File: config.mk
export PLATFORM = asap7
export DESIGN_NAME = conv_ifmap_loader
export DESIGN_NICKNAME = d
export VERILOG_FILES = /design/src/rtl/conv_ifmap_loader.sv
export SDC_FILE = /design/constraint.sdc
export NUM_CORES = 2
export LEC_CHECK = 0
export ABC_AREA = 1
export BUFFER_PORTS_ARGS = -buffer_cell BUFx3_ASAP7_75t_R
export CAP_MARGIN = 20
export CORE_MARGIN = 0.75
export CORE_UTILIZATION = 51
export CORNER = WC
export DETAILED_ROUTE_END_ITERATION = 10
export PLACE_DENSITY_LB_ADDON = 0.15
export RECOVER_POWER = 50
export SYNTH_ARGS = -nofsm -noshare
export SYNTH_HDL_FRONTEND = slang
export SYNTH_SLANG_ARGS = --single-unit
File: constraint.sdc
# times in ps, capacitances in fF
create_clock -name clk -period 695 [get_ports clk]
set_clock_uncertainty 20 [all_clocks]
set_input_delay 34.75 -clock clk [delete_from_list [all_inputs] [get_ports clk]]
set_output_delay 34.75 -clock clk [all_outputs]
set_load 2 [all_outputs]
File: src/rtl/conv_ifmap_loader.sv
// conv_ifmap_loader: streams one filter + ifmap tile from a single-port buffer
// into parallel FILTER_OUT / DATA_OUT arrays and holds the tile until it is consumed.
module conv_ifmap_loader #(
    parameter int unsigned INWIDTH = 16,
    parameter int unsigned FIL_S   = 3,
    parameter int unsigned DI_W    = 7,
    parameter int unsigned DI_H    = 7,
    parameter int unsigned ADDR_W  = 12
) (
    input  logic                      clk,
    input  logic                      rst,
    input  logic                      start,
    input  logic [ADDR_W-1:0]         fil_base,
    input  logic [ADDR_W-1:0]         dat_base,
    output logic                      mem_rd_en,
    output logic [ADDR_W-1:0]         mem_addr,
    input  logic                      mem_gnt,
    input  logic signed [INWIDTH-1:0] mem_rd_data,
    output logic signed [INWIDTH-1:0] FILTER_OUT [0:FIL_S-1][0:FIL_S-1],
    output logic signed [INWIDTH-1:0] DATA_OUT   [0:DI_H-1][0:DI_W-1],
    output logic                      tile_valid,
    input  logic                      consume,
    output logic                      busy
);

    localparam int unsigned NF     = FIL_S * FIL_S;
    localparam int unsigned ND     = DI_H * DI_W;
    localparam int unsigned NT     = NF + ND;
    localparam int unsigned CNT_W  = (NT > 1) ? $clog2(NT) : 1;
    localparam int unsigned FIL_IW = (FIL_S > 1) ? $clog2(FIL_S) : 1;
    localparam int unsigned DR_W   = (DI_H > 1) ? $clog2(DI_H) : 1;
    localparam int unsigned DC_W   = (DI_W > 1) ? $clog2(DI_W) : 1;
    localparam int unsigned RC_A   = (FIL_IW > DR_W) ? FIL_IW : DR_W;
    localparam int unsigned RC_W   = (RC_A > DC_W) ? RC_A : DC_W;

    localparam logic [2:0] S_IDLE  = 3'd0;
    localparam logic [2:0] S_FIL   = 3'd1;
    localparam logic [2:0] S_DAT   = 3'd2;
    localparam logic [2:0] S_DRAIN = 3'd3;
    localparam logic [2:0] S_HOLD  = 3'd4;

    logic [2:0]        state, state_d;
    logic [CNT_W-1:0]  iss, iss_d;
    logic [CNT_W-1:0]  rcv, rcv_d;
    logic              pend, pend_d;
    logic [RC_W-1:0]   rrow, rrow_d;
    logic [RC_W-1:0]   rcol, rcol_d;
    logic [ADDR_W-1:0] fil_base_q, fil_base_d;
    logic [ADDR_W-1:0] dat_base_q, dat_base_d;
    logic [ADDR_W-1:0] req_addr;
    logic              req_acc;
    logic              fil_ret;
    logic              last_ret;

    // Next-state, counter and next-request computation
    always_comb begin
        state_d    = state;
        iss_d      = iss;
        rcv_d      = rcv;
        pend_d     = 1'b0;
        rrow_d     = rrow;
        rcol_d     = rcol;
        fil_base_d = fil_base_q;
        dat_base_d = dat_base_q;
        req_addr   = mem_addr;

        req_acc  = mem_rd_en && mem_gnt;
        fil_ret  = (rcv < CNT_W'(NF));
        last_ret = pend && (rcv == CNT_W'(NT - 1));

        case (state)
            S_IDLE: begin
                if (start) begin
                    fil_base_d = fil_base;
                    dat_base_d = dat_base;
                    iss_d      = '0;
                    rcv_d      = '0;
                    rrow_d     = '0;
                    rcol_d     = '0;
                    state_d    = S_FIL;
                end
            end
            S_FIL: begin
                if (req_acc) begin
                    pend_d = 1'b1;
                    iss_d  = iss + CNT_W'(1);
                    if (iss == CNT_W'(NF - 1)) begin
                        state_d = S_DAT;
                    end
                end
            end
            S_DAT: begin
                if (req_acc) begin
                    pend_d = 1'b1;
                    if (iss == CNT_W'(NT - 1)) begin
                        state_d = S_DRAIN;
                    end else begin
                        iss_d = iss + CNT_W'(1);
                    end
                end
            end
            S_DRAIN: begin
                if (last_ret) begin
                    state_d = S_HOLD;
                end
            end
            S_HOLD: begin
                if (consume) begin
                    state_d = S_IDLE;
                end
            end
            default: begin
                state_d = S_IDLE;
            end
        endcase

        // Return side: step the destination row/column after each captured word;
        // the filter section wraps to (0,0) so the ifmap starts at its origin.
        if (pend && !last_ret) begin
            rcv_d = rcv + CNT_W'(1);
            if (fil_ret) begin
                if (rcol == RC_W'(FIL_S - 1)) begin
                    rcol_d = '0;
                    rrow_d = (rrow == RC_W'(FIL_S - 1)) ? '0 : rrow + RC_W'(1);
                end else begin
                    rcol_d = rcol + RC_W'(1);
                end
            end else begin
                if (rcol == RC_W'(DI_W - 1)) begin
                    rcol_d = '0;
                    rrow_d = rrow + RC_W'(1);
                end else begin
                    rcol_d = rcol + RC_W'(1);
                end
            end
        end

        // Address for the request presented next cycle; held while not requesting
        if (state_d == S_FIL) begin
            req_addr = fil_base_d + ADDR_W'(iss_d);
        end else if (state_d == S_DAT) begin
            req_addr = dat_base_d + ADDR_W'(iss_d) - ADDR_W'(NF);
        end
    end

    // State, counters and registered control outputs
    always_ff @(posedge clk) begin
        if (rst) begin
            state      <= S_IDLE;
            iss        <= '0;
            rcv        <= '0;
            pend       <= 1'b0;
            rrow       <= '0;
            rcol       <= '0;
            fil_base_q <= '0;
            dat_base_q <= '0;
            mem_rd_en  <= 1'b0;
            mem_addr   <= '0;
            tile_valid <= 1'b0;
            busy       <= 1'b0;
        end else begin
            state      <= state_d;
            iss        <= iss_d;
            rcv        <= rcv_d;
            pend       <= pend_d;
            rrow       <= rrow_d;
            rcol       <= rcol_d;
            fil_base_q <= fil_base_d;
            dat_base_q <= dat_base_d;
            mem_rd_en  <= (state_d == S_FIL) || (state_d == S_DAT);
            mem_addr   <= req_addr;
            tile_valid <= (state_d == S_HOLD);
            busy       <= (state_d != S_IDLE);
        end
    end

    // Tile arrays: capture each returning word at its row-major slot
    always_ff @(posedge clk) begin
        if (rst) begin
            for (int unsigned r = 0; r < FIL_S; r++) begin
                for (int unsigned c = 0; c < FIL_S; c++) begin
                    FILTER_OUT[FIL_IW'(r)][FIL_IW'(c)] <= '0;
                end
            end
            for (int unsigned r = 0; r < DI_H; r++) begin
                for (int unsigned c = 0; c < DI_W; c++) begin
                    DATA_OUT[DR_W'(r)][DC_W'(c)] <= '0;
                end
            end
        end else if (pend) begin
            if (fil_ret) begin
                FILTER_OUT[FIL_IW'(rrow)][FIL_IW'(rcol)] <= mem_rd_data;
            end else begin
                DATA_OUT[DR_W'(rrow)][DC_W'(rcol)] <= mem_rd_data;
            end
        end
    end

endmodule

==> flow_summary.toml <==
[synth]
synthTopCellsByArea = "DFFHQNx1, OA211x2, BUFx2"
synth_comb_area_leader = "buffers and inverters"
synthArstFlopShare = 0
synth_flop_cell = "DFFHQNx1"
synth_simple_gate_area_frac = 0.162
yosys-top-cells-count = "BUFx2, INVx1, NAND2x1, DFFHQNx1, OA211x2"
yosysMostFrequentCell = "BUFx2"
synth_fa_ha_area_frac = 0.00203
synth_compound_area_frac = 0.187
ys_ff_latch = 988
synth.distinct_cells = 37
yosysSeqAreaShare = 0.432
netlist.area_leader.share = 0.432
syn_area_um2 = 667
synth_top_area_cell = "DFFHQNx1"
synth_xor_area_frac = 0.00363
synth_cells = 5659
ys_warn_count = 1
syn_area_per_cell_um2 = 0.118
syn-num-nets = 5710

[power_and_ir_drop]
internal_power_mw = 1.94
p_clk_frac = 0.410
power.density_nw_per_um2 = 3570
p_sw_frac = 0.226
seqPwrFrac = 0.530
combPwrFrac = 0.061
irDropWorstVdd_mv = 2.17
p_switching_uw = 569
p_leak_nw = 11000

[global_routing]
overflow = 0
grtUsageTotal = 0.146
grt_pass1_vias = 39344
grt_pass1_wl_mm = 25.4
grt_max_degree = 113

[setup_path]
crit_fanout = 4
endpoint_kind = "register"
reg2reg_from = "state[0]"
r2r_setup_slack_ps = -30
rr_endpoint = "mem_addr[11]"
crit_type = "register to register"
setup.worst_path.start = "state[0]"
arrival_ps = 841
r2r_cells = 19
worstSetupStartpointType = "register"
required_ps = 811

[place]
io_buffers = 987
gp_congestion = 0.581
dp_hpwl_mm = 12.3

[detailed_routing]
num_vias = 46182
vias_per_cell = 7.55
avgRoutedWirePerCell_um = 2.96
drc_errors = 0
first_pass_iters = 4
drt_iter0_drc = 1332
wl_mm = 18.1
ant_nets = 0

[die]
die_y_um = 37.7
ioPinCount = 988
fp.dieW_um = 37.7
die_area_um2 = 1420
initial_utilization = 0.514
core_area_um2 = 1300
rows = 133

[run]
max-cap-violations = 0

[timing]
fmax_mhz = 1380
finalSetupViolCount = 9
period_needed_ps = 725
tightest_slew_ps = 266
finalCritPeriodShare = 1.04
fin_setup_tns_ps = -193
rsz0062_at_grt = "true"
layout_setup_ws_ps = -30.2
hold_slack_ps = 12.6
hold_viol_final = 0
maxSlewHeadroom = 0.168
drv_slew = 0

[cts]
cts_buffers = 55
clk_pin_slew_ps = 28
cts.sinks = 988
htree_levels = 2
root_buffer = "BUFx8"
cts.path.max_buffers = 3
cts_tree = "done"
clock_latency_ps = 161

[worst_hold_path]
hp-class = "input pin to register"
holdPathStages = 7
holdPathEnd = "pend"
min-delay-start = "mem_gnt"

[final_layout]
areaGrowthSynthToFinish_pct = 6.07
fin_util = 0.545
final_nets = 5788
antennaDiodeCount = 0
drive_above_1_share = 0.432

[outcome]
status = "complete, but fails checks"
violations = "setup timing"
[sequential cells by signal (all words and copies together) (netlist names)]
signal      flops
DATA_OUT      784
state           2
rcv             6
dat_base_q     12
fil_base_q     12
tile_valid      1
rcol            3
mem_rd_en       1
iss             6
FILTER_OUT    144
rrow            3
mem_addr       12
busy            1
pend            1
[cell type report]
class,count,area [µm²]
Clock buffer,89,23.3
Clock inverter,11,1.53
Fill cell,7280,590
Inverter,1041,45.7
Multi-Input combinational cell,2308,237
Sequential cell,988,288
Tap cell,333,9.71
Timing Repair Buffer,1343,102
[worst max path at each step]
stage / cells after the start / slack [ps] / to
2_1_floorplan: 19 / -58 / mem_addr[8]
3_3_place_gp: 19 / -51 / mem_addr[8]
3_5_place_dp: 15 / -57 / mem_addr[11]
4_1_cts: 19 / -37 / mem_addr[8]
5_1_grt: 19 / -64 / mem_addr[8]
6_report: 19 / -30 / mem_addr[11]
[cell families (layout without fill, tap and decap cells)]
kind of cell	count (synthesis)	in the layout
simple gates	1210	1210
flops	988	988
compound gates	1076	1076
xor+xnor	15	15
fa+ha+maj	7	7
buf+inv	2363	2484
[through the flow]
step	cells	cell area (µm²)	total power, mW	worst slack (ps)
2_1_floorplan	5659	668	1.49	-58.5
3_3_place_gp	5850	683	1.52	-51.3
3_5_place_dp	5850	683	1.52	-57.3
4_1_cts	6102	720	2.53	-36.6
5_1_grt	6113	707	2.57	-64.2
6_report	6113	707	2.52	-30.2
[layer usage]
layer	routed length [µm]	track usage
M2	6700	0.341
M3	8480	0.289
M4	2370	0.0597
M5	527	0.0257
M6	3	0
M7	6	0
[power by group through the flow]
stage	clock [mW]	combinational [mW]	sequential (mW)
final	1.03	0.153	1.34
after detailed placement	0	0.139	1.38
after global placement	0	0.139	1.38
after global routing	1.07	0.160	1.34
after CTS	1.04	0.154	1.34
after floorplan	0	0.104	1.38
[repair_timing]
item                                    4_1_cts  5_1_grt
hold buffers                                143        0
endpoints found under the setup margin        9       10
pin swaps                                    18       14
hold endpoints to repair                    320        0
setup buffers                                 9       11
gates resized for setup                      11        8
[cell usage in the layout (no fill, tap or decap), drive strengths merged, types with 6 or more instances in the layout]
master | synthesis | routed
AND2 | 36 | 36
AND3 | 29 | 29
AO21 | 26 | 26
AOI21 | 40 | 40
BUF | 1322 | 1432
DFFHQN | 988 | 988
FA | 6 | 6
INV | 1041 | 1050
NAND2 | 1033 | 1033
NAND3 | 12 | 12
NOR2 | 77 | 77
NOR3 | 7 | 7
OA21 | 32 | 32
OA211 | 933 | 933
OAI21 | 29 | 29
OR2 | 11 | 11
XOR2 | 13 | 13
[worst max-delay path, cell delays in order (launching register included)]
cell and delay (ps):
DFFHQNx1 114, NAND2x2 42, NOR2x2 27, NOR2x2 22, NOR2x2 25, INVx1 17
OR3x1 38, NAND2x2 24, BUFx6f 30, FAx1 28, INVx1 27, FAx1 49
OAI21x1 26, AOI21x1 32, AOI21x1 27, NAND3x1 54, NOR2x1 35, AOI21x1 23
AOI21x1 19, AOI21x1 19
(Power assumes the default switching activity.)
